Note: the PDK is modified. The flow below ran on ASAP7 with modified .lib files, in which the cells' delays, pin capacitances and power were randomly rescaled. The results are therefore not those of the original ASAP7. The other PDK files (.lef, .gds, wire RC) are unchanged.

<file path="config.mk">
export PLATFORM = asap7
export DESIGN_NAME = seg7_scan_ctrl
export DESIGN_NICKNAME = d
export VERILOG_FILES = /design/src/rtl/seg7_scan_ctrl.sv
export SDC_FILE = /design/constraint.sdc
export NUM_CORES = 1
export LEC_CHECK = 0
export ABC_AREA = 1
export BUFFER_PORTS_ARGS = -buffer_cell BUFx2_ASAP7_75t_R
export CORE_ASPECT_RATIO = 0.8
export CORE_MARGIN = 2.5
export CORE_UTILIZATION = 55
export CORNER = WC
export CTS_BUF_LIST = BUFx8_ASAP7_75t_R
export DETAILED_ROUTE_END_ITERATION = 10
export GPL_TIMING_DRIVEN = 0
export PLACE_DENSITY = 0.76
export RECOVER_POWER = 50
export SYNTH_ARGS = -nofsm -noshare
export SYNTH_HDL_FRONTEND = slang
export SYNTH_SLANG_ARGS = --single-unit
export WC_NLDM_LIB_FILES = /design/modified/asap7sc7p5t_AO_RVT_SS_nldm_211120.lib /design/modified/asap7sc7p5t_INVBUF_RVT_SS_nldm_220122.lib /design/modified/asap7sc7p5t_OA_RVT_SS_nldm_211120.lib /design/modified/asap7sc7p5t_SIMPLE_RVT_SS_nldm_211120.lib /design/modified/asap7sc7p5t_SEQ_RVT_SS_nldm_220123.lib
</file>
<file path="constraint.sdc">
# times in ps, capacitances in fF
create_clock -name clk_i -period 346 [get_ports clk_i]
set_clock_uncertainty 15 [all_clocks]
set_input_delay 34.6 -clock clk_i [delete_from_list [all_inputs] [get_ports clk_i]]
set_output_delay 34.6 -clock clk_i [all_outputs]
set_load 0.5 [all_outputs]
</file>
<file path="src/rtl/seg7_scan_ctrl.sv">
// seg7_scan_ctrl: scans a 32-bit display word as 8 hex digits onto a
// common-anode 7-segment bank and generates the one-second flag1s pulse.
// Anodes, segments and decimal point are active-low and registered, so they
// lag the scan position by one cycle.
module seg7_scan_ctrl #(
   parameter int SCAN_DIV  = 100000,    // clock cycles per digit slot (>= 2)
   parameter int BLANK_CYC = 100,       // anti-ghost cycles at slot start (< SCAN_DIV)
   parameter int SEC_DIV   = 100000000  // clock cycles per flag1s period (>= 2)
) (
   input  logic        clk_i,
   input  logic        rstn_i,
   input  logic [31:0] data_i,
   input  logic        lzb_en_i,
   input  logic [7:0]  dp_mask_i,
   output logic        flag1s_o,
   output logic [7:0]  an_o,
   output logic [6:0]  seg_o,
   output logic        dp_o
);

   localparam int SCAN_W = (SCAN_DIV > 2) ? $clog2(SCAN_DIV) : 1;
   localparam int SEC_W  = (SEC_DIV > 2) ? $clog2(SEC_DIV) : 1;

   localparam logic [SCAN_W-1:0] SCAN_LAST = SCAN_W'(SCAN_DIV - 1);
   localparam logic [SCAN_W-1:0] BLANK_END = SCAN_W'(BLANK_CYC);
   localparam logic [SEC_W-1:0]  SEC_LAST  = SEC_W'(SEC_DIV - 1);

   // Hex digit to active-low {g,f,e,d,c,b,a}.
   function automatic logic [6:0] seg_decode(input logic [3:0] nib);
      logic [6:0] seg;
      case (nib)
         4'h0: seg = 7'h40;
         4'h1: seg = 7'h79;
         4'h2: seg = 7'h24;
         4'h3: seg = 7'h30;
         4'h4: seg = 7'h19;
         4'h5: seg = 7'h12;
         4'h6: seg = 7'h02;
         4'h7: seg = 7'h78;
         4'h8: seg = 7'h00;
         4'h9: seg = 7'h10;
         4'hA: seg = 7'h08;
         4'hB: seg = 7'h03;
         4'hC: seg = 7'h46;
         4'hD: seg = 7'h21;
         4'hE: seg = 7'h06;
         4'hF: seg = 7'h0E;
      endcase
      return seg;
   endfunction

   logic [SEC_W-1:0]  r_sec_cnt;
   logic              r_flag1s;
   logic [SCAN_W-1:0] r_scan_cnt;
   logic [2:0]        r_idx;
   logic [31:0]       r_shadow;
   logic              r_lzb_q;
   logic [7:0]        r_dp_q;
   logic              r_first;
   logic [7:0]        r_an;
   logic [6:0]        r_seg;
   logic              r_dp;

   logic              w_scan_wrap;
   logic              w_load;
   logic [3:0]        w_nibble;
   logic [7:0]        w_lz_blank;
   logic              w_zero_run;
   logic [7:0]        w_an_nxt;
   logic [6:0]        w_seg_nxt;
   logic              w_dp_nxt;

   assign w_scan_wrap = (r_scan_cnt == SCAN_LAST);
   // Frame 0 is latched on the first edge after reset so live data shows at once.
   assign w_load      = r_first | (w_scan_wrap & (r_idx == 3'd7));
   assign w_nibble    = r_shadow[{r_idx, 2'b00} +: 4];

   // Free-running second counter; flag1s is high the cycle after the terminal count.
   // NOTE: sequential state uses non-blocking (<=) so every register samples pre-edge values.
   always_ff @(posedge clk_i or negedge rstn_i) begin
      if (!rstn_i) begin
         r_sec_cnt <= '0;
         r_flag1s  <= 1'b0;
      end else begin
         r_flag1s  <= (r_sec_cnt == SEC_LAST);
         r_sec_cnt <= (r_sec_cnt == SEC_LAST) ? '0 : r_sec_cnt + SEC_W'(1);
      end
   end

   // Slot timer and digit index; the index advances when the slot timer wraps.
   always_ff @(posedge clk_i or negedge rstn_i) begin
      if (!rstn_i) begin
         r_scan_cnt <= '0;
         r_idx      <= 3'd0;
      end else begin
         r_scan_cnt <= w_scan_wrap ? '0 : r_scan_cnt + SCAN_W'(1);
         if (w_scan_wrap) r_idx <= r_idx + 3'd1;
      end
   end

   // Frame latch: display settings are frozen for a whole 8-digit frame.
   // NOTE: the shadow is a handful of flops, not a RAM, so it is reset to a known blank-safe value.
   always_ff @(posedge clk_i or negedge rstn_i) begin
      if (!rstn_i) begin
         r_first  <= 1'b1;
         r_shadow <= '0;
         r_lzb_q  <= 1'b0;
         r_dp_q   <= '0;
      end else begin
         r_first <= 1'b0;
         if (w_load) begin
            r_shadow <= data_i;
            r_lzb_q  <= lzb_en_i;
            r_dp_q   <= dp_mask_i;
         end
      end
   end

   // Leading-zero mask: digit k blanks when nibbles k..7 are all zero; digit 0 never blanks.
   // NOTE: every comb output gets a default first so no path can infer a latch.
   always_comb begin
      w_lz_blank = '0;
      w_zero_run = 1'b1;
      for (int k = 7; k >= 1; k--) begin
         w_zero_run    = w_zero_run & (r_shadow[4*k +: 4] == 4'h0);
         w_lz_blank[k] = r_lzb_q & w_zero_run;
      end
   end

   // Next anode/segment/dp values: dark during ghost blanking or an LZ-blanked digit.
   always_comb begin
      w_an_nxt  = 8'hFF;
      w_seg_nxt = 7'h7F;
      w_dp_nxt  = 1'b1;
      if ((r_scan_cnt >= BLANK_END) && !w_lz_blank[r_idx]) begin
         w_an_nxt  = ~(8'b1 << r_idx);
         w_seg_nxt = seg_decode(w_nibble);
         w_dp_nxt  = ~r_dp_q[r_idx];
      end
   end

   // Output registers, one cycle behind the scan position.
   always_ff @(posedge clk_i or negedge rstn_i) begin
      if (!rstn_i) begin
         r_an  <= 8'hFF;
         r_seg <= 7'h7F;
         r_dp  <= 1'b1;
      end else begin
         r_an  <= w_an_nxt;
         r_seg <= w_seg_nxt;
         r_dp  <= w_dp_nxt;
      end
   end

   assign flag1s_o = r_flag1s;
   assign an_o     = r_an;
   assign seg_o    = r_seg;
   assign dp_o     = r_dp;

endmodule
</file>
<file path="asap7_excerpts/config.mk">
# From asap7/config.mk (excerpt)
# The design's config.mk overrides what is set with ?=.
export DONT_USE_CELLS          = *x1p*_ASAP7* *xp*_ASAP7*
export DONT_USE_CELLS          += SDF* ICG*
export PLACE_DENSITY ?= 0.60
export MIN_ROUTING_LAYER       ?= M2
export MIN_CLK_ROUTING_LAYER   ?= M4
export MAX_ROUTING_LAYER       ?= M7
</file>
<file path="asap7_excerpts/tech.lef">
# From asap7/lef/asap7_tech_1x_201209.lef (excerpt)
LAYER M2
  TYPE ROUTING ;
  DIRECTION HORIZONTAL ;
  WIDTH 0.018 ;
  PITCH 0.045 0.036 ;
END M2
LAYER M3
  TYPE ROUTING ;
  DIRECTION VERTICAL ;
  PITCH 0.036 ;
  WIDTH 0.018 ;
END M3
LAYER M4
  TYPE ROUTING ;
  DIRECTION HORIZONTAL ;
  PITCH 0.048 ;
  WIDTH 0.024 ;
END M4
LAYER M5
  TYPE ROUTING ;
  DIRECTION VERTICAL ;
  PITCH 0.048 ;
  WIDTH 0.024 ;
END M5
LAYER M6
  TYPE ROUTING ;
  DIRECTION HORIZONTAL ;
  PITCH 0.064 ;
  WIDTH 0.032 ;
END M6
LAYER M7
  TYPE ROUTING ;
  DIRECTION VERTICAL ;
  PITCH 0.064 ;
  WIDTH 0.032 ;
  TYPE ROUTING ;
  DIRECTION VERTICAL ;
END M7
# From asap7/lef/asap7sc7p5t_28_R_1x_220121a.lef (excerpt)
SITE asap7sc7p5t
  CLASS CORE ;
  SIZE 0.054 BY 0.270 ;
END asap7sc7p5t
</file>
<file path="asap7_excerpts/setRC.tcl">
# From asap7/setRC.tcl (excerpt)
# kohm/um and fF/um, for estimates until the routed wires are extracted.
set_layer_rc -layer M2 -resistance 4.62311E-02 -capacitance 1.84542E-01
set_layer_rc -layer M3 -resistance 3.63251E-02 -capacitance 1.53955E-01
set_layer_rc -layer M4 -resistance 2.03083E-02 -capacitance 1.89434E-01
set_layer_rc -layer M5 -resistance 1.93005E-02 -capacitance 1.71593E-01
set_layer_rc -layer M6 -resistance 1.18619E-02 -capacitance 1.76146E-01
set_layer_rc -layer M7 -resistance 1.25311E-02 -capacitance 1.47030E-01
set_wire_rc -signal -resistance 3.23151E-02 -capacitance 1.73323E-01
set_wire_rc -clock -resistance 5.13971E-02 -capacitance 1.44549E-01
</file>
<file path="asap7_excerpts/modified/cells.lib">
/* modified .lib (not the original values) */
/* Excerpt of the modified library that the flow read. Cells: for some kinds of gate, the type with
   the most total area after synthesis (run 1). It also covers part of the worst setup path after
   synthesis (run 1). Delay tables are given for some arcs of that path, cut to the rows and columns
   near its slews and loads. Where several tables fit an arc's edges, the slowest sets its delay;
   tables that set no delay on this path are left out. Further tables are examples, with their first
   few index points only. All files have the units and conditions of the first. Everything else is
   left out. */
/* /design/modified/asap7sc7p5t_AO_RVT_SS_nldm_211120.lib (modified) */
library (asap7sc7p5t_AO_RVT_SS_nldm_211120) {
  delay_model : table_lookup;
  capacitive_load_unit (1,ff);
  leakage_power_unit : "1pW";
  time_unit : "1ps";
  voltage_unit : "1V";
  nom_voltage : 0.63;
  lu_table_template (delay_template_7x7_x1) {
    variable_1 : input_net_transition;
    variable_2 : total_output_net_capacitance;
  }
  cell (AOI21x1_ASAP7_75t_R) {
    area : 0.11664;
    leakage_power () {
      value : 1320.4;
    }
    pin (Y) {
      direction : output;
      function : "(!A1 * !B) + (!A2 * !B)";
      timing () {
        related_pin : "A1";
        timing_sense : negative_unate;
        timing_type : combinational;
        cell_rise (delay_template_7x7_x1) {
          index_1 ("5, 10");
          index_2 ("0.36, 0.72, 1.44");
          values ( \
            "8.67204, 10.4419, 13.8498", \
            "9.52805, 11.3108, 14.768" \
          );
        }
      }
    }
    pin (A1) {
      direction : input;
      capacitance : 1.08092;
    }
    pin (A2) {
      direction : input;
      capacitance : 0.92962;
    }
    pin (B) {
      direction : input;
      capacitance : 1.11967;
    }
  }
}
/* /design/modified/asap7sc7p5t_INVBUF_RVT_SS_nldm_220122.lib (modified) */
library (asap7sc7p5t_INVBUF_RVT_SS_nldm_211120) {
  lu_table_template (delay_template_7x7_x1) {
    variable_1 : input_net_transition;
    variable_2 : total_output_net_capacitance;
  }
  cell (BUFx6f_ASAP7_75t_R) {
    area : 0.1458;
    leakage_power () {
      value : 4639.32;
    }
    pin (Y) {
      direction : output;
      function : "A";
      timing () {
        related_pin : "A";
        timing_sense : positive_unate;
        timing_type : combinational;
        cell_rise (delay_template_7x7_x1) {
          index_1 ("5, 10");
          index_2 ("2.88, 5.76, 11.52");
          values ( \
            "11.0881, 13.1335, 16.7626", \
            "12.1151, 14.1954, 17.7941" \
          );
        }
      }
    }
    pin (A) {
      direction : input;
      capacitance : 1.25355;
    }
  }
  cell (INVx1_ASAP7_75t_R) {
    area : 0.04374;
    leakage_power () {
      value : 558.655;
    }
    pin (Y) {
      direction : output;
      function : "!A";
      timing () {
        related_pin : "A";
        timing_sense : negative_unate;
        timing_type : combinational;
        cell_rise (delay_template_7x7_x1) {
          index_1 ("5, 10, 20");
          index_2 ("1.44, 2.88, 5.76, 11.52");
          values ( \
            "8.04282, 13.1333, 23.2729, 43.5142", \
            "9.03381, 14.1301, 24.2553, 44.4885", \
            "11.0158, 16.1236, 26.2369, 46.4671" \
          );
        }
      }
    }
    pin (A) {
      direction : input;
      capacitance : 0.584554;
    }
  }
}
/* /design/modified/asap7sc7p5t_OA_RVT_SS_nldm_211120.lib (modified) */
library (asap7sc7p5t_OA_RVT_SS_nldm_211120) {
  lu_table_template (delay_template_7x7_x1) {
    variable_1 : input_net_transition;
    variable_2 : total_output_net_capacitance;
  }
  power_lut_template (power_template_7x7_x1) {
    variable_1 : input_transition_time;
    variable_2 : total_output_net_capacitance;
  }
  cell (OAI21x1_ASAP7_75t_R) {
    area : 0.11664;
    leakage_power () {
      value : 2138.32;
    }
    pin (Y) {
      direction : output;
      function : "(!A1 * !A2) + (!B)";
      timing () {
        related_pin : "A1";
        timing_sense : negative_unate;
        timing_type : combinational;
        cell_rise (delay_template_7x7_x1) {
          index_1 ("5, 10, 20");
          index_2 ("0.72, 1.44");
          values ( \
            "7.85829, 10.2899", \
            "8.59191, 11.012", \
            "10.1652, 12.5913" \
          );
        }
      }
      internal_power () {
        related_pin : "B";
        when : "(!A1 * A2)";
        rise_power (power_template_7x7_x1) {
          index_1 ("5, 10, 20");
          index_2 ("0.72, 1.44, 2.88");
          values ( \
            "0.158791, 0.160778, 0.162521", \
            "0.155968, 0.157951, 0.160762", \
            "0.152162, 0.154833, 0.156706" \
          );
        }
      }
    }
    pin (A1) {
      direction : input;
      capacitance : 1.30586;
    }
    pin (A2) {
      direction : input;
      capacitance : 1.11045;
    }
    pin (B) {
      direction : input;
      capacitance : 1.4828;
    }
  }
}
/* /design/modified/asap7sc7p5t_SIMPLE_RVT_SS_nldm_211120.lib (modified) */
library (asap7sc7p5t_SIMPLE_RVT_SS_nldm_211120) {
  lu_table_template (delay_template_7x7_x1) {
    variable_1 : input_net_transition;
    variable_2 : total_output_net_capacitance;
  }
  power_lut_template (power_template_7x7_x1) {
    variable_1 : input_transition_time;
    variable_2 : total_output_net_capacitance;
  }
  cell (AND3x1_ASAP7_75t_R) {
    area : 0.08748;
    leakage_power () {
      value : 1733.97;
    }
    pin (Y) {
      direction : output;
      function : "(A * B * C)";
      timing () {
        related_pin : "A";
        timing_sense : positive_unate;
        timing_type : combinational;
        cell_rise (delay_template_7x7_x1) {
          index_1 ("5, 10, 20");
          index_2 ("0.72, 1.44");
          values ( \
            "28.8031, 34.0428", \
            "29.8903, 35.0991", \
            "32.3825, 37.6066" \
          );
        }
      }
    }
    pin (A) {
      direction : input;
      capacitance : 0.554155;
    }
    pin (B) {
      direction : input;
      capacitance : 0.516244;
    }
    pin (C) {
      direction : input;
      capacitance : 0.515446;
    }
  }
  cell (NAND2x1_ASAP7_75t_R) {
    area : 0.08748;
    leakage_power () {
      value : 979.104;
    }
    pin (Y) {
      direction : output;
      function : "(!A) + (!B)";
      timing () {
        related_pin : "A";
        timing_sense : negative_unate;
        timing_type : combinational;
        cell_rise (delay_template_7x7_x1) {
          index_1 ("5, 10, 20, 40");
          index_2 ("1.44, 2.88, 5.76, 11.52");
          values ( \
            "16.5029, 24.2816, 39.6672, 70.2984", \
            "17.9133, 25.7243, 41.0829, 71.7026", \
            "20.8503, 28.6615, 44.1018, 74.7078", \
            "27.0106, 34.9574, 50.0928, 80.7892" \
          );
        }
      }
    }
    pin (A) {
      direction : input;
      capacitance : 1.21162;
    }
    pin (B) {
      direction : input;
      capacitance : 1.21102;
    }
  }
  cell (NOR2x1_ASAP7_75t_R) {
    area : 0.08748;
    leakage_power () {
      value : 1609.51;
    }
    pin (Y) {
      direction : output;
      function : "(!A * !B)";
      timing () {
        related_pin : "A";
        timing_sense : negative_unate;
        timing_type : combinational;
        cell_fall (delay_template_7x7_x1) {
          index_1 ("40, 80");
          index_2 ("0.72, 1.44");
          values ( \
            "13.9586, 16.7235", \
            "19.2236, 22.9396" \
          );
        }
      }
      timing () {
        related_pin : "B";
        timing_sense : negative_unate;
        timing_type : combinational;
        cell_fall (delay_template_7x7_x1) {
          index_1 ("10, 20, 40, 80, 160");
          index_2 ("0.72, 1.44, 2.88, 5.76");
          values ( \
            "6.99769, 9.20022, 13.4201, 21.6836", \
            "9.12099, 11.3758, 15.5809, 23.9013", \
            "12.1526, 15.223, 20.0185, 28.3471", \
            "16.4574, 20.7802, 27.3611, 37.4063", \
            "22.6788, 28.5752, 37.849, 51.7215" \
          );
        }
      }
      internal_power () {
        related_pin : "B";
        rise_power (power_template_7x7_x1) {
          index_1 ("5, 10");
          index_2 ("0.72, 1.44");
          values ( \
            "0.100275, 0.101735", \
            "0.0975867, 0.0993373" \
          );
        }
      }
    }
    pin (A) {
      direction : input;
      capacitance : 1.11884;
    }
    pin (B) {
      direction : input;
      capacitance : 1.13723;
    }
  }
  cell (OR4x1_ASAP7_75t_R) {
    area : 0.10206;
    leakage_power () {
      value : 816.031;
    }
    pin (Y) {
      direction : output;
      function : "(A) + (B) + (C) + (D)";
      timing () {
        related_pin : "A";
        timing_sense : positive_unate;
        timing_type : combinational;
        cell_rise (delay_template_7x7_x1) {
          index_1 ("5, 10, 20");
          index_2 ("0.72, 1.44, 2.88");
          values ( \
            "13.5332, 16.959, 23.5221", \
            "14.8488, 18.2752, 24.8741", \
            "17.331, 20.7646, 27.2871" \
          );
        }
      }
    }
    pin (A) {
      direction : input;
      capacitance : 0.614927;
    }
    pin (B) {
      direction : input;
      capacitance : 0.565967;
    }
    pin (C) {
      direction : input;
      capacitance : 0.561497;
    }
    pin (D) {
      direction : input;
      capacitance : 0.58269;
    }
  }
  cell (TIEHIx1_ASAP7_75t_R) {
    area : 0.04374;
    leakage_power () {
      value : 1.55736;
    }
    pin (H) {
      direction : output;
      function : "1";
    }
  }
  cell (XOR2x2_ASAP7_75t_R) {
    area : 0.16038;
    leakage_power () {
      value : 4575.23;
    }
    pin (Y) {
      direction : output;
      function : "(A * !B) + (!A * B)";
      timing () {
        related_pin : "A";
        timing_sense : negative_unate;
        timing_type : combinational;
        when : "B";
        cell_rise (delay_template_7x7_x1) {
          index_1 ("5, 10, 20, 40");
          index_2 ("1.44, 2.88");
          values ( \
            "29.4875, 33.2079", \
            "30.4962, 34.179", \
            "32.5576, 36.274", \
            "36.3626, 40.0744" \
          );
        }
      }
    }
    pin (A) {
      direction : input;
      capacitance : 0.855728;
    }
    pin (B) {
      direction : input;
      capacitance : 0.910168;
    }
  }
}
/* /design/modified/asap7sc7p5t_SEQ_RVT_SS_nldm_220123.lib (modified) */
library (asap7sc7p5t_SEQ_RVT_SS_nldm_220123) {
  lu_table_template (delay_template_7x7) {
    variable_1 : input_net_transition;
    variable_2 : total_output_net_capacitance;
  }
  power_lut_template (passive_power_template_7x1) {
    variable_1 : input_transition_time;
  }
  cell (DFFASRHQNx1_ASAP7_75t_R) {
    area : 0.37908;
    leakage_power () {
      value : 3163.47;
    }
    pin (QN) {
      direction : output;
      function : "IQN";
      timing () {
        related_pin : "CLK";
        timing_sense : non_unate;
        timing_type : rising_edge;
        cell_rise (delay_template_7x7) {
          index_1 ("5, 10");
          index_2 ("2.88, 5.76");
          values ( \
            "87.322, 107.405", \
            "88.9895, 109.072" \
          );
        }
      }
    }
    pin (CLK) {
      direction : input;
      capacitance : 0.650973;
      internal_power () {
        when : "(!D * !RESETN * !SETN * !QN)";
        rise_power (passive_power_template_7x1) {
          index_1 ("5, 10");
          values ( \
            "0.201655, 0.200161" \
          );
        }
      }
    }
    pin (D) {
      direction : input;
      capacitance : 0.791717;
    }
    pin (RESETN) {
      direction : input;
      capacitance : 1.05604;
    }
    pin (SETN) {
      direction : input;
      capacitance : 1.53961;
    }
    ff (IQN,IQNN) {
      clear : "!SETN";
      clocked_on : "CLK";
      next_state : "!D";
      preset : "!RESETN";
    }
  }
}
</file>
(results with the modified .lib)
# ---- Word-level counts from Yosys, hierarchy flattened
# Memories as Yosys holds them, arrays and structs flattened.
# Index checks and enable logic that the tools add are counted.
dict set report op_classes {
  n_reduce_logical 9
  bitwise_logic 17
  n_shift 2
  magnitude_cmp 2
  add_sub_neg 3
  eq_ne 3
  muxes 9
}
# operator n
set op_table {}
lappend op_table {{$shiftx 32x6->4} 1}
lappend op_table {{$logic_not 4->1} 7}
lappend op_table {{$add 27x1->27 const B} 1}
lappend op_table {{$eq 27x27->1 const B} 1}
lappend op_table {{$mux 27} 1}
lappend op_table {{$add 17x1->17 const B} 1}
lappend op_table {{$eq 17x17->1 const B} 1}
lappend op_table {{$ge 17x7->1 const B} 1}
lappend op_table {{$mux 17} 1}
lappend op_table {{$and 1x1->1} 14}
lappend op_table {{$mux 8} 1}
lappend op_table {{$not 8->8} 1}
lappend op_table {{$shl 1x3->8 const A} 1}
lappend op_table {{$mux 7} 1}
lappend op_table {{$bmux 1 s3} 2}
lappend op_table {{$lt 3x4->1 const B} 1}
lappend op_table {{$add 3x1->3 const B} 1}
lappend op_table {{$eq 3x3->1 const B} 1}
lappend op_table {{$mux 1} 3}
lappend op_table {{$logic_and 1x1->1} 1}
lappend op_table {{$logic_not 1->1} 1}
lappend op_table {{$not 1->1} 1}
lappend op_table {{$or 1x1->1} 1}
dict set report totals {
  mem_count 1
  input_bits 43
  output_inout_bits 17
  romBits 112
  reg_bits 106
  word_cells 57
}
# memory words word_bits rd rd_clocked_by_memory_dff write_ports line_no
set memory_table {}
lappend memory_table {{(no name shown)} 16 7 1 0 0 31} ;# case (nib)

# ---- Depth between registers and ports, before layout
# Gate-level depths: netlist (run 1).
dict set report depth {
  depth_word 13
  depth_mapped 14
  ltp_nobuf 12
}

# ---- Least setup slack after synthesis (run 1)
# OpenSTA, ideal clock, no wires.
dict set report synth_timing {
  path_kind {flip-flop to flip-flop}
  startpoint {register r_sec_cnt[6]}
  endpoint {register r_sec_cnt[19]}
  t_arrival_ps 271.8
  period_less_slack_ps 316.5
  path_stages_with_launch 11
  slack_ps 29.5
  n_path_buf 0
  t_required_ps 301.3
  setup_ps 29.7
  path_cell_list {DFFASRHQNx1 -> NOR2x1 -> INVx1 -> NOR2x1 -> INVx1 -> NOR2x1 -> NAND2x1 -> NOR2x1 -> INVx1 -> NOR2x1 -> XOR2x2}
}
dict set report synth_via {
  elab_chain_cells 2
  elab_cells_between_ends 3
  cone_classes {add/sub (1); eq/ne (1); mux (1)}
}
# element line_no
set synth_lines {}
lappend synth_lines {{start, declared} 52} ;# logic [SEC_W-1:0] r_sec_cnt;
lappend synth_lines {{start signal, assigned} 86} ;# r_sec_cnt <= (r_sec_cnt == SEC_LAST) ? '0 : r_sec_cnt + SEC_W'(1);
lappend synth_lines {{$add 27x1->27 / $eq 27x27->1 (equally long branches)} 86}
lappend synth_lines {{$mux 27 (*)} 86}
# Mark *: on every way between the ends. The rest lies on a longest branch, timed or not.
# A chain may end at the register's enable or synchronous reset.

# ---- Final worst setup path (run 1)
dict set report layout_timing {
  startpoint {register r_idx[1]}
  endpoint {register r_seg[3], in the netlist seg_o[3]}
}
dict set report layout_via {
  elab_chain_cells 5
  elab_cells_between_ends 7
  cone_classes {shift (1); mux (3); reduce/logical (2); memory (1)}
}
# element line_no
set layout_lines {}
lappend layout_lines {{start, declared} 55} ;# logic [2:0] r_idx;
lappend layout_lines {{start signal, assigned} 97} ;# if (w_scan_wrap) r_idx <= r_idx + 3'd1;
lappend layout_lines {{parallel branches: the longest is 4 deep, another holds $mem_v2 16x7} -}
lappend layout_lines {{$mux 7 (*)} 135} ;# if ((r_scan_cnt >= BLANK_END) && !w_lz_blank[r_idx]) begin
lappend layout_lines {{via w_seg_nxt[3]} 70} ;# logic [6:0] w_seg_nxt;
lappend layout_lines {{end signal, assigned} 150} ;# r_seg <= w_seg_nxt;
lappend layout_lines {{end, declared} 61} ;# logic [6:0] r_seg;
# Mark *: on every way through the listed nets, which the timed path passes. The select of a mux whose other input is x is not followed.

# ---- Use of the excerpt's cells after synthesis (run 1)
# lib_cell n area_um2
set synth_cells_by_type {}
lappend synth_cells_by_type {DFFASRHQNx1 106 40.182}
lappend synth_cells_by_type {OAI21x1 129 15.047}
lappend synth_cells_by_type {NOR2x1 138 12.072}
lappend synth_cells_by_type {INVx1 128 5.599}
lappend synth_cells_by_type {XOR2x2 21 3.368}
lappend synth_cells_by_type {NAND2x1 28 2.449}
lappend synth_cells_by_type {AOI21x1 15 1.750}
lappend synth_cells_by_type {AND3x1 14 1.225}
lappend synth_cells_by_type {BUFx6f 8 1.166}
lappend synth_cells_by_type {OR4x1 9 0.919}
lappend synth_cells_by_type {TIEHIx1 1 0.044}
lappend synth_cells_by_type {{other types (22)} 114 12.962}
lappend synth_cells_by_type {total 711 96.782}

# ---- Cell delays on the worst setup path before layout (run 1)
# OpenSTA, ideal clock, no wires.
dict set report synth_launch {
  path_kind {flip-flop to flip-flop}
  launch_clock_arrival_ps 0.0
}
# lib_cell arc edges input_transition_ps fanout load_fF arc_delay_ps out_arrival_ps
set synth_path_arcs {}
lappend synth_path_arcs {DFFASRHQNx1 CLK->QN rise->rise 0.0 4 3.30 88.6 88.6}
lappend synth_path_arcs {NOR2x1 A->Y rise->fall 61.1 1 0.58 16.1 104.7}
lappend synth_path_arcs {INVx1 A->Y fall->rise 15.0 3 3.61 17.7 122.4}
lappend synth_path_arcs {NOR2x1 B->Y rise->fall 30.2 1 0.58 10.2 132.5}
lappend synth_path_arcs {INVx1 A->Y fall->rise 16.7 3 3.36 17.2 149.7}
lappend synth_path_arcs {NOR2x1 B->Y rise->fall 28.4 1 1.17 12.0 161.7}
lappend synth_path_arcs {NAND2x1 A->Y fall->rise 12.0 6 5.60 40.8 202.5}
lappend synth_path_arcs {NOR2x1 B->Y rise->fall 74.6 1 0.58 15.1 217.6}
lappend synth_path_arcs {INVx1 A->Y fall->rise 14.6 2 1.60 10.5 228.1}
lappend synth_path_arcs {NOR2x1 B->Y rise->fall 15.0 2 2.32 12.9 241.0}
lappend synth_path_arcs {XOR2x2 A->Y fall->rise 19.6 1 0.79 30.8 271.8}
dict set report synth_path_end {
  t_arrival_ps 271.8
  t_required_ps 301.3
  slack_ps 29.5
}

(results with the modified .lib)
==> results of run 1 <==
==> stage by stage <==
step / total power [mW] / hold slack (ps) / util
floorplan: 0.273 / -19.0 / -
global placement: 0.294 / 26.5 / 0.632
detailed placement: 0.298 / 26.8 / 0.637
CTS: 0.508 / 2.31 / 0.688
global route: 0.521 / 1.01 / 0.687
finish: 0.505 / 2.58 / 0.687
==> critical path, cell delays in order, from the launching register on <==
cell	delay, ps
DFFASRHQNx1	98
INVx2	39
NOR2x2	23
AOI22x1	17
INVx1	9
NOR2x1	10
OAI21x1	32
INVx2	19
OAI21x1	12
NOR2x1	11
NOR2x1	10
INVx2	5
==> power by group through the flow <==
stage               Sequential, mW  Combinational (mW)  Clock [mW]
floorplan                    0.219              0.0545           0
global placement             0.221              0.0735           0
detailed placement           0.221              0.0775           0
CTS                          0.217              0.0894       0.201
global route                 0.218              0.0933       0.210
finish                       0.217              0.0882       0.200
==> worst max-delay path by stage <==
stage | start | to | slack, ps | depth (start not counted)
3_5_place_dp | r_scan_cnt[9] | r_shadow[29] | -0.8 | 9
2_1_floorplan | r_sec_cnt[6] | r_sec_cnt[19] | 30 | 10
3_3_place_gp | rstn_i | r_first | -43 | 1
5_1_grt | r_idx[1] | seg_o[3] | 1 | 11
6_report | r_idx[1] | seg_o[3] | 10 | 11
4_1_cts | r_sec_cnt[6] | r_sec_cnt[19] | 2 | 10
==> layer usage <==
metal  GRT usage  share of wire  vias up
M2         0.166           0.38     3750
M5        0.0170          0.026        0
M1             -              -     2661
M4        0.0253           0.11       40
M7             0              0        -
M6             0              0        0
M3         0.135           0.48      404
==> layout by cell type, fill, tap and decap left out, drive strengths merged, types with 4 or more instances in the layout <==
cell	instances
AND2	7
AND3	15
AND4	6
AO21	6
AOI21	15
BUF	186
DFFASRHQN	106
INV	148
NAND2	29
NOR2	145
NOR3	21
OA21	14
OA22	4
OAI21	129
OR3	8
OR4	9
TIEHI	106
XOR2	21
==> sequential cells by signal, summed over array words and instances (netlist names) <==
name        flops
r_scan_cnt     17
dp_o            1
an_o            8
r_dp_q          8
r_first         1
r_idx           3
r_shadow       32
seg_o           7
flag1s_o        1
r_sec_cnt      27
r_lzb_q         1
==> repair_timing <==
action,4_1_cts,5_1_grt
pin swaps,0,1
resized for setup,0,1
setup buffers,2,7
hold endpoints to repair,67,0
hold buffers,85,0
setup endpoints to repair,19,12
==> area by class of cell <==
type	instances	share of cell area
buffer	22	0.0224
clock buffer	9	0.0134
clock inverter	6	0.00607
inverter	143	0.0558
multi-input combinational	438	0.403
sequential	106	0.342
tap	86	0.0213
tie	107	0.0398
timing repair buffer	155	0.0970
==> kinds of logic (layout without fill, tap and decap cells) <==
kind of cell	after synthesis	after routing
AO/OA/AOI/OAI	174	174
XOR/XNOR	24	24
buffers and inverters	165	335
flip-flops	106	106
other	2	107
AND/OR/NAND/NOR	240	240
==> summary.md, run 1 <==
| Metric | Value |
|---|---|
| Status | `finished clean` |
| DR iter-0 viols | `between 150 and 200` |
| Worst slew pin tran | `approximately 190 ps` |
| R2R depth | `11` |
| Internal Dissipation | `~0.3 mW` |
| # placed instances | `963` |
| DRT Wirelength | `roughly 1900 um` |
| Hold Path Class | `primary input to flip-flop` |
| Reg clk slew, reported paths | `approximately 21 ps` |
| Total CTS buffers | `9` |
| Post-synthesis compound-gate area fraction | `0.208` |
| Critical-path maximum fanout | `10` |
| Commonest cells post-synth | `NOR2x1, OAI21x1, INVx1, DFFASRHQNx1, NAND2x1` |
| Share of cells above drive strength 1 | `0.271` |
| DRT M2 WL | `approximately 720 um` |
| Tcrit/Tclk final | `0.970` |
| GRT Residual Overflow | `0` |
| Crit path required time | `348 ps` |
| Time the worst path needs with I/O delays and setup | `roughly 340 ps` |
| Hold Vio Cnt, Final | `0` |
| Clk network pwr share | `0.396` |
| Worst Hold Path EP | `r_shadow[22]` |
| Wire length on M3 | `~910 um` |
| # rows | `43` |
| H-tree Lvls | `3` |
| Switching power share of the total | `0.406` |
| Vias in the first global route | `between 6000 and 7000` |
| Cell with the most instances after synthesis | `NOR2x1` |
| Die width | `roughly 20 um` |
| Worst setup margin | `10.5 ps` |
| Sequential cell area fraction in the yosys report | `0.415` |
| Combinational power share | `0.175` |
| Mapped cell area | `96.8 um^2` |
| Clock Sinks | `~110` |
| P per Cell Area | `4300 nW/um^2` |
| Crit path DAT | `337 ps` |
| Critical R2R Capture | `seg_o[3]` |
| Synth warn | `1` |
| Final Max Tran Viols | `0` |
| Tot GR Track Use | `0.0704` |
| Initial Utilization | `0.565` |
| Routed vias | `6855` |
| # diodes | `0` |
| Final net count | `approximately 1000` |
| Yosys top cell by area | `DFFASRHQNx1` |
| Via density | `approximately 6.4` |
| Synth Instances | `between 700 and 800` |
| Core area | `171 um^2` |
| Fraction of registers with async set/reset | `1.00` |
| RSZ-0062 raised after global routing | `false` |
| Worst skew pair latency | `around 45 ps` |
| Design Area, Final | `around 120 um^2` |
| # setup viols final | `0` |
| Cell Count, Final, Fillers Out | `between 1000 and 1500` |
| Setup TNS | `0 ps` |
| CTS Root Cell | `BUFx8` |
| Sequential share of power | `0.430` |
| Simple-gate share of the synthesized area | `0.241` |
| Slew margin rel. | `0.405` |
| CTS Buffer Depth | `2` |
| M4 wire len | `210 um` |
| WHS Path Cells | `5` |
| Routability cong. | `about 0.57` |
| Pin count of the biggest net entering global routing | `47` |
| CP Launch Type | `flip-flop` |
| XOR/XNOR share of the synthesized area | `0.0398` |
| Net switching power of the design | `0.205 mW` |
| Remaining DRCs | `0` |
| Max_cap viols | `0` |
| Die H | `roughly 17 um` |
| Setup CP Type | `flip-flop to flip-flop` |
| Endpoint type of the worst setup path | `flip-flop` |
| Drt pass-1 iters | `4` |
| Primary FF master, synth | `DFFASRHQNx1` |
| Mean area per synthesized cell | `0.136 um^2` |
| Synth top area cells | `DFFASRHQNx1, OAI21x1, NOR2x1` |
| Static Leak | `between 1000 and 1500 nW` |
| Synth Register Bits | `approximately 110` |
| HPWL Detailed | `between 1000 and 1500 um` |
| Dpl ws | `-0.792 ps` |
| Area after DPL | `approximately 110 um^2` |
| First-pass GRT wire length | `between 3000 and 4000 um` |
| I/O Buffers | `59` |
| Final ANT Viol Nets | `0` |
| Worst R2R Start | `r_idx[1]` |
| Number of library cell types mapped by synthesis | `33` |
| Register Area | `40.2 um^2` |
| Adder-cell area share of the yosys netlist | `0` |
| Fill count | `around 890` |
| Boundary Pins | `60` |
| Worst hold path startpoint | `data_i[22]` |
| Layout area overhead | `21.6%` |
| CTS tree | `built` |
| Area of the multi-input gates | `47.4 um^2` |
| Die area | `334 um^2` |
| Reg2Reg Setup Slack | `10 ps` |
| Peak VDD IR | `roughly 0.0026 V` |
| Main combinational cell family by area after synthesis | `simple AND/OR/NAND/NOR gates` |
| Synth top area share | `0.415` |
| Wire per inst | `between 1.5 and 2 um` |
| Fmax achieved | `around 3.0 GHz` |
Power figures use the tool's default switching activity.
==> inputs of run 2 (changes only) <==
--- a/config.mk
+++ b/config.mk
@@ -13,9 +13,10 @@
 export CORNER = WC
 export CTS_BUF_LIST = BUFx8_ASAP7_75t_R
 export DETAILED_ROUTE_END_ITERATION = 10
-export GPL_TIMING_DRIVEN = 0
+export GPL_TIMING_DRIVEN = 1
 export PLACE_DENSITY = 0.76
 export RECOVER_POWER = 50
+export REMOVE_ABC_BUFFERS = 1
 export SYNTH_ARGS = -nofsm -noshare
 export SYNTH_HDL_FRONTEND = slang
 export SYNTH_SLANG_ARGS = --single-unit
(results with the modified .lib)
==> run 2 against run 1 <==
  * The flow now finishes with violations (negative hold slack, max-slew violations)
  * Hold slack worse by 2.6 ps
  * Sequential share of layout area hardly changed
  * Sequential cell count stayed put
  * Power is 4.7% higher
  * Highest routed layer unchanged
  * Clock power is 12% higher
==> summary.md, run 2 (synthesis gave the netlist of run 1 again) <==
| Metric | Value |
|---|---|
| Status | `finished with violations` |
| Failing checks | `negative hold slack, max-slew violations` |
| Via density | `6.38 (-0.24%)` |
| # diodes | `0 (unchanged)` |
| Drt pass-1 iters | `4 (unchanged)` |
| Crit path required time | `348 ps (about the same)` |
| Largest Register | `r_shadow` |
| CTS Root Cell | `BUFx8` |
| Clk network pwr share | `0.425 (+0.029)` |
| Area after DPL | `108 um^2 (-0.82%)` |
| P per Cell Area | `4500 nW/um^2 (+4.7%)` |
| Time the worst path needs with I/O delays and setup | `341 ps (+5.78 ps)` |
| Tot GR Track Use | `0.0688 (-0.00157)` |
| Worst hold margin | `-0.00371 ps (-2.58 ps)` |
| Fmax achieved | `2.93 GHz (-1.7%)` |
| Area of the multi-input gates | `47.3 um^2 (-0.12%)` |
| Remaining DRCs | `0 (unchanged)` |
| Crit path DAT | `344 ps (+6 ps)` |
| Most common cell after layout, fill and taps aside | `BUFx2` |
| Cell Count, Final, Fillers Out | `1071 (-0.093%)` |
| Routability cong. | `0.583 (+2.6%)` |
| I/O Buffers | `59 (unchanged)` |
| Routed vias | `6832 (-0.34%)` |
| Vias in the first global route | `6351 (+0.55%)` |
| Worst slew pin tran | `340 ps (+150 ps)` |
| Net switching power of the design | `0.221 mW (+7.6%)` |
| R2R depth | `7 (-4)` |
| Endpoint type of the worst setup path | `flip-flop` |
| Die area | `334 um^2 (unchanged)` |
| H-tree Lvls | `3 (unchanged)` |
| DR iter-0 viols | `184 (+7.0%)` |
| Max reg flops | `32 (unchanged)` |
| # rows | `43 (unchanged)` |
| Share of cells above drive strength 1 | `0.270 (-0.000740)` |
| Core area | `171 um^2 (unchanged)` |
| Die H | `16.9 um (unchanged)` |
| Final Max Tran Viols | `57 (+57)` |
| DRT Wirelength | `1840 um (-2.5%)` |
| M4 wire len | `201 um (-4.3%)` |
| GRT Residual Overflow | `0 (unchanged)` |
| CTS tree | `built` |
| Switching power share of the total | `0.417 (+0.0113)` |
| CTS Buffer Depth | `2 (unchanged)` |
| Peak VDD IR | `0.00307 V (+21%)` |
| Sequential share of power | `0.410 (-0.020)` |
| # setup viols final | `0 (unchanged)` |
| Worst skew pair latency | `47 ps (+2 ps)` |
| Setup CP Type | `flip-flop to flip-flop` |
| Pin count of the biggest net entering global routing | `57 (+21%)` |
| Clock Sinks | `106 (unchanged)` |
| Reg clk slew, reported paths | `23 ps (+2 ps)` |
| Initial Utilization | `0.565 (unchanged)` |
| Tcrit/Tclk final | `0.986 (+0.0167)` |
| Max_cap viols | `0 (unchanged)` |
| WHS Path Cells | `5 (unchanged)` |
| Wire length on M3 | `867 um (-4.5%)` |
| Hold Path Class | `primary input to flip-flop` |
| HPWL Detailed | `1420 um (-2.0%)` |
| DRT M2 WL | `724 um (+0.56%)` |
| Final net count | `1023 (-0.20%)` |
| Design Area, Final | `118 um^2 (about the same)` |
| Critical-path maximum fanout | `36 (+26)` |
| Die width | `19.8 um (unchanged)` |
| Combinational power share | `0.166 (-0.009)` |
| Most frequent cells in the layout | `BUFx2, NOR2x1, OAI21x1` |
| First-pass GRT wire length | `3060 um (-2.0%)` |
| Final ANT Viol Nets | `0 (unchanged)` |
| Layout area overhead | `21.6% (about the same)` |
| Largest registers | `r_shadow: 32 flops, r_sec_cnt: 27 flops, r_scan_cnt: 17 flops` |
| CP Launch Type | `flip-flop` |
| Boundary Pins | `60 (unchanged)` |
| Wire per inst | `1.72 um (-2.4%)` |
| Internal Dissipation | `0.307 mW (+2.7%)` |
| # placed instances | `970 (+0.73%)` |
| Hold Vio Cnt, Final | `1 (+1)` |
| Slew margin rel. | `-0.0638 (-0.468)` |
| RSZ-0062 raised after global routing | `false` |
| Fill count | `889 (+0.45%)` |
| Static Leak | `1130 nW (-2.2%)` |
| Register Area | `40.2 um^2 (unchanged)` |
| Total CTS buffers | `9 (unchanged)` |
run 2: final cells by class:
class,count,share of cell area
multi-input combinational,438,0.402
sequential,106,0.342
timing repair buffer,175,0.111
inverter,143,0.0559
tie,107,0.0398
tap,86,0.0213
clock inverter,7,0.0151
clock buffer,9,0.0134
run 2: final timing paths:
path / startpoint / endpoint / slack (ps)
worst max-delay path: r_scan_cnt[0] / r_shadow[8] / 5
worst min-delay path: data_i[2] / r_shadow[2] / -0.004
worst max register to register: r_scan_cnt[0] / r_shadow[8] / 5
worst min register to register: r_dp_q[0] / r_dp_q[0] / 54
max in group asynchronous: rstn_i / r_dp_q[1] / 104
min in group asynchronous: rstn_i / r_scan_cnt[13] / 43
run 2: routing by layer:
| layer | part of all wire | GRT usage | vias to the layer above |
|---|---|---|---|
| M6 | 0 | 0 | 0 |
| M1 | - | - | 2658 |
| M3 | 0.47 | 0.130 | 397 |
| M4 | 0.11 | 0.0241 | 38 |
| M2 | 0.39 | 0.166 | 3739 |
| M5 | 0.027 | 0.0160 | 0 |
| M7 | 0 | 0 | - |
run 2: power groups by stage:
stage / Clock [mW] / Sequential (mW) / Combinational, mW
final: 0.225 / 0.217 / 0.0876
after global routing: 0.235 / 0.217 / 0.0928
after CTS: 0.227 / 0.217 / 0.0869
after detailed placement: 0 / 0.221 / 0.0753
after global placement: 0 / 0.221 / 0.0739
after floorplan: 0 / 0.219 / 0.0529
run 2: stage by stage:
step | setup WS [ps] | setup TNS [ps] | total power, mW | util
after global routing | 0.0172 | 0 | 0.545 | 0.687
after global placement | 24.5 | 0 | 0.294 | 0.632
after detailed placement | 23.3 | 0 | 0.296 | 0.632
after floorplan | -197 | -9248 | 0.272 | -
after CTS | 21.5 | 0 | 0.531 | 0.687
final | 4.71 | 0 | 0.529 | 0.687
run 2: timing repair:
| action | in CTS | in global routing |
|---|---|---|
| hold buffers | 83 | 2 |
| resized for setup | 0 | 0 |
| setup buffers | 0 | 0 |
| endpoints found under the hold margin | 48 | 2 |
run 2: critical path: stages, from the launching register on:
cell	delay, ps
DFFASRHQNx1	100
NOR2x1	20
AND3x1	52
INVx1	26
NOR3x1	19
BUFx10	22
OAI21x1	19
OAI21x1	7
==> inputs of run 3 (changes only) <==
==> constraint.sdc (replaced) <==
# times in ps, capacitances in fF
create_clock -name clk_i -period 427 [get_ports clk_i]
set_clock_uncertainty 15 [all_clocks]
set_input_delay 42.7 -clock clk_i [delete_from_list [all_inputs] [get_ports clk_i]]
set_output_delay 42.7 -clock clk_i [all_outputs]
set_load 0.5 [all_outputs]
(results with the modified .lib)
==> run 3 against run 2 <==
  * Utilization decreased by 1.1 points
  * The run ends with max-capacitance violations, max-slew violations unresolved
  * Combinational power fell by 20%
  * Register-to-register slack better by 52 ps
  * Cell area down 1.5%
  * Sequential share of layout area is 0.54 points higher
  * Critical endpoint is now r_dp_q[4]
  * Critical path depth grew 2
  * Global-route usage hardly changed
  * Die area is the same
==> summary.md, run 3 (synthesis gave the netlist of run 1 again) <==
| Metric | Value |
|---|---|
| Peak VDD IR | `0.00230 V (-25%)` |
| Total CTS buffers | `9 (unchanged)` |
| Hold Path Class | `primary input to flip-flop` |
| Time the worst path needs with I/O delays and setup | `370 ps (+28.6 ps)` |
| Combinational power share | `0.165 (about the same)` |
| Static Leak | `1090 nW (-2.9%)` |
| Area of the multi-input gates | `47.3 um^2 (unchanged)` |
| Die width | `19.8 um (unchanged)` |
| Postcts setup bufs | `0 (unchanged)` |
| Remaining DRCs | `0 (unchanged)` |
| CP max-delay cell | `DFFASRHQNx1` |
| Layout area overhead | `19.7%` |
| Vias in the first global route | `6320 (-0.49%)` |
| Fill count | `932 (+4.8%)` |
| Most frequent cells in the layout | `BUFx2, NOR2x1, OAI21x1` |
| Worst setup margin | `57.1 ps (+52.4 ps)` |
| First-pass GRT wire length | `3080 um (+0.65%)` |
| Hold Vio Cnt, Final | `0 (-1)` |
| Wire length on M3 | `882 um (+1.7%)` |
| Worst skew pair latency | `47 ps (about the same)` |
| Fmax achieved | `2.70 GHz (-7.7%)` |
| Crit path required time | `429 ps (+81 ps)` |
| Design Area, Final | `116 um^2 (-1.5%)` |
| H-tree Lvls | `3 (unchanged)` |
| Boundary Pins | `60 (unchanged)` |
| CTS tree | `built` |
| Final ANT Viol Nets | `0 (unchanged)` |
| Post-CTS Resized | `0 (unchanged)` |
| Dpl ws | `78.4 ps (+55.1 ps)` |
| Wire per inst | `1.78 um (+3.3%)` |
| # rows | `43 (unchanged)` |
| Largest Register | `r_shadow` |
| Via density | `6.47 (+1.4%)` |
| Drt pass-1 iters | `3 (-1)` |
| Crit path DAT | `372 ps (+28 ps)` |
| P per Cell Area | `3660 nW/um^2 (-19%)` |
| Clock Sinks | `106 (unchanged)` |
| DRT M2 WL | `753 um (+4.0%)` |
| Routed vias | `6784 (-0.70%)` |
| GRT Residual Overflow | `0 (unchanged)` |
| Max_cap viols | `1 (+1)` |
| CP most frequent cell | `OAI21x1` |
| Reg clk slew, reported paths | `22 ps (about the same)` |
| Max reg flops | `32 (unchanged)` |
| CP peak stage delay | `115 ps (+15 ps)` |
| # setup viols final | `0 (unchanged)` |
| Status | `finished with violations` |
| Die H | `16.9 um (unchanged)` |
| DR top layer | `M5` |
| Area after DPL | `107 um^2 (-1.4%)` |
| Failing checks | `max-capacitance violations, max-slew violations` |
| Worst hold margin | `9.66 ps (+9.67 ps)` |
| # diodes | `0 (unchanged)` |
| CTS Buffer Depth | `2 (unchanged)` |
| # placed instances | `951 (-2.0%)` |
| Setup CP Type | `flip-flop to flip-flop` |
| Slew margin rel. | `-0.405 (-0.341)` |
| Core area | `171 um^2 (unchanged)` |
| Hold buffers post-CTS | `82 (-1.2%)` |
| Layout Utilization | `0.677 (-0.0106)` |
| Routability cong. | `0.572 (-2.0%)` |
| Tot GR Track Use | `0.0691 (+0.000225)` |
| RSZ-0062 raised after global routing | `false` |
| HPWL Detailed | `1430 um (+1.1%)` |
| CTS Root Cell | `BUFx8` |
| Reg2Reg Setup Slack | `57 ps (+52 ps)` |
| CP Launch Type | `flip-flop` |
| Endpoint type of the worst setup path | `flip-flop` |
| Setup TNS | `0 ps (unchanged)` |
| M4 wire len | `191 um (-5.0%)` |
| Internal Dissipation | `0.246 mW (-20%)` |
| Cell Count, Final, Fillers Out | `1049 (-2.1%)` |
| Largest registers | `r_shadow: 32 flops, r_sec_cnt: 27 flops, r_scan_cnt: 17 flops` |
| Crit path max-delay family | `flip-flops` |
| Most common cell after layout, fill and taps aside | `BUFx2` |
| Clk network pwr share | `0.419 (-0.006)` |
| Final Max Tran Viols | `77 (+35%)` |
| Overall power | `0.424 mW (-20%)` |
| Sequential share of power | `0.416 (+0.006)` |
| Critical-path maximum fanout | `41 (+14%)` |
| Worst slew pin tran | `450 ps (+109 ps)` |
| DR iter-0 viols | `150 (-18%)` |
| Final net count | `1001 (-2.2%)` |
| Critical path buffers and inverters | `3 (+1)` |
| Die area | `334 um^2 (unchanged)` |
| DRT Wirelength | `1870 um (+1.2%)` |
| Pin count of the biggest net entering global routing | `77 (+35%)` |
| Register Area | `40.2 um^2 (unchanged)` |
| Initial Utilization | `0.565 (unchanged)` |
| Worst-path cell chain | `INVx2 > AND3x1 > INVx1 > NOR2x1 > NAND2x2 > NOR3x1 > BUFx5 > OAI21x1 > OAI21x1` |
| Share of cells above drive strength 1 | `0.253 (-0.0167)` |
| Switching power share of the total | `0.416 (-0.00113)` |
| Tcrit/Tclk final | `0.866 (-0.120)` |
| I/O Buffers | `59 (unchanged)` |
| Net switching power of the design | `0.176 mW (-20%)` |
## run 3: path summary, 6_finish.rpt
check | start | endpoint | cells past startpoint
max in group asynchronous | rstn_i | r_shadow[31] | 2
worst max-delay path | r_scan_cnt[16] | r_dp_q[4] | 9
min in group asynchronous | rstn_i | r_scan_cnt[12] | 1
worst min-delay path | data_i[29] | r_shadow[29] | 5
worst max register to register | r_scan_cnt[16] | r_dp_q[4] | 9
worst min register to register | r_dp_q[0] | r_dp_q[0] | 1
## run 3: per-layer routing
layer,vias up,track usage
M7,-,0
M6,0,0
M5,0,0.0149
M4,43,0.0253
M3,378,0.127
M2,3749,0.170
M1,2614,-
## run 3: power by group through the flow
stage / registers [mW] / logic (mW) / clock network, mW
final: 0.176 / 0.0699 / 0.178
after global routing: 0.177 / 0.0739 / 0.185
after CTS: 0.176 / 0.0697 / 0.180
after detailed placement: 0.179 / 0.0605 / 0
after global placement: 0.179 / 0.0596 / 0
after floorplan: 0.177 / 0.0430 / 0
## run 3: final cells by class
type,count,share of cell area
repair buffers,153,0.0979
flip-flops and latches,106,0.347
tie cells,107,0.0404
clock buffers,9,0.0136
clock inverters,7,0.0143
inverters,143,0.0568
multi-input cells,438,0.408
well taps,86,0.0216
## run 3: tightest hold or removal path: stages
cell     delay, ps
BUFx2           12
BUFx2           13
BUFx2           14
OAI21x1          5
OAI21x1          5
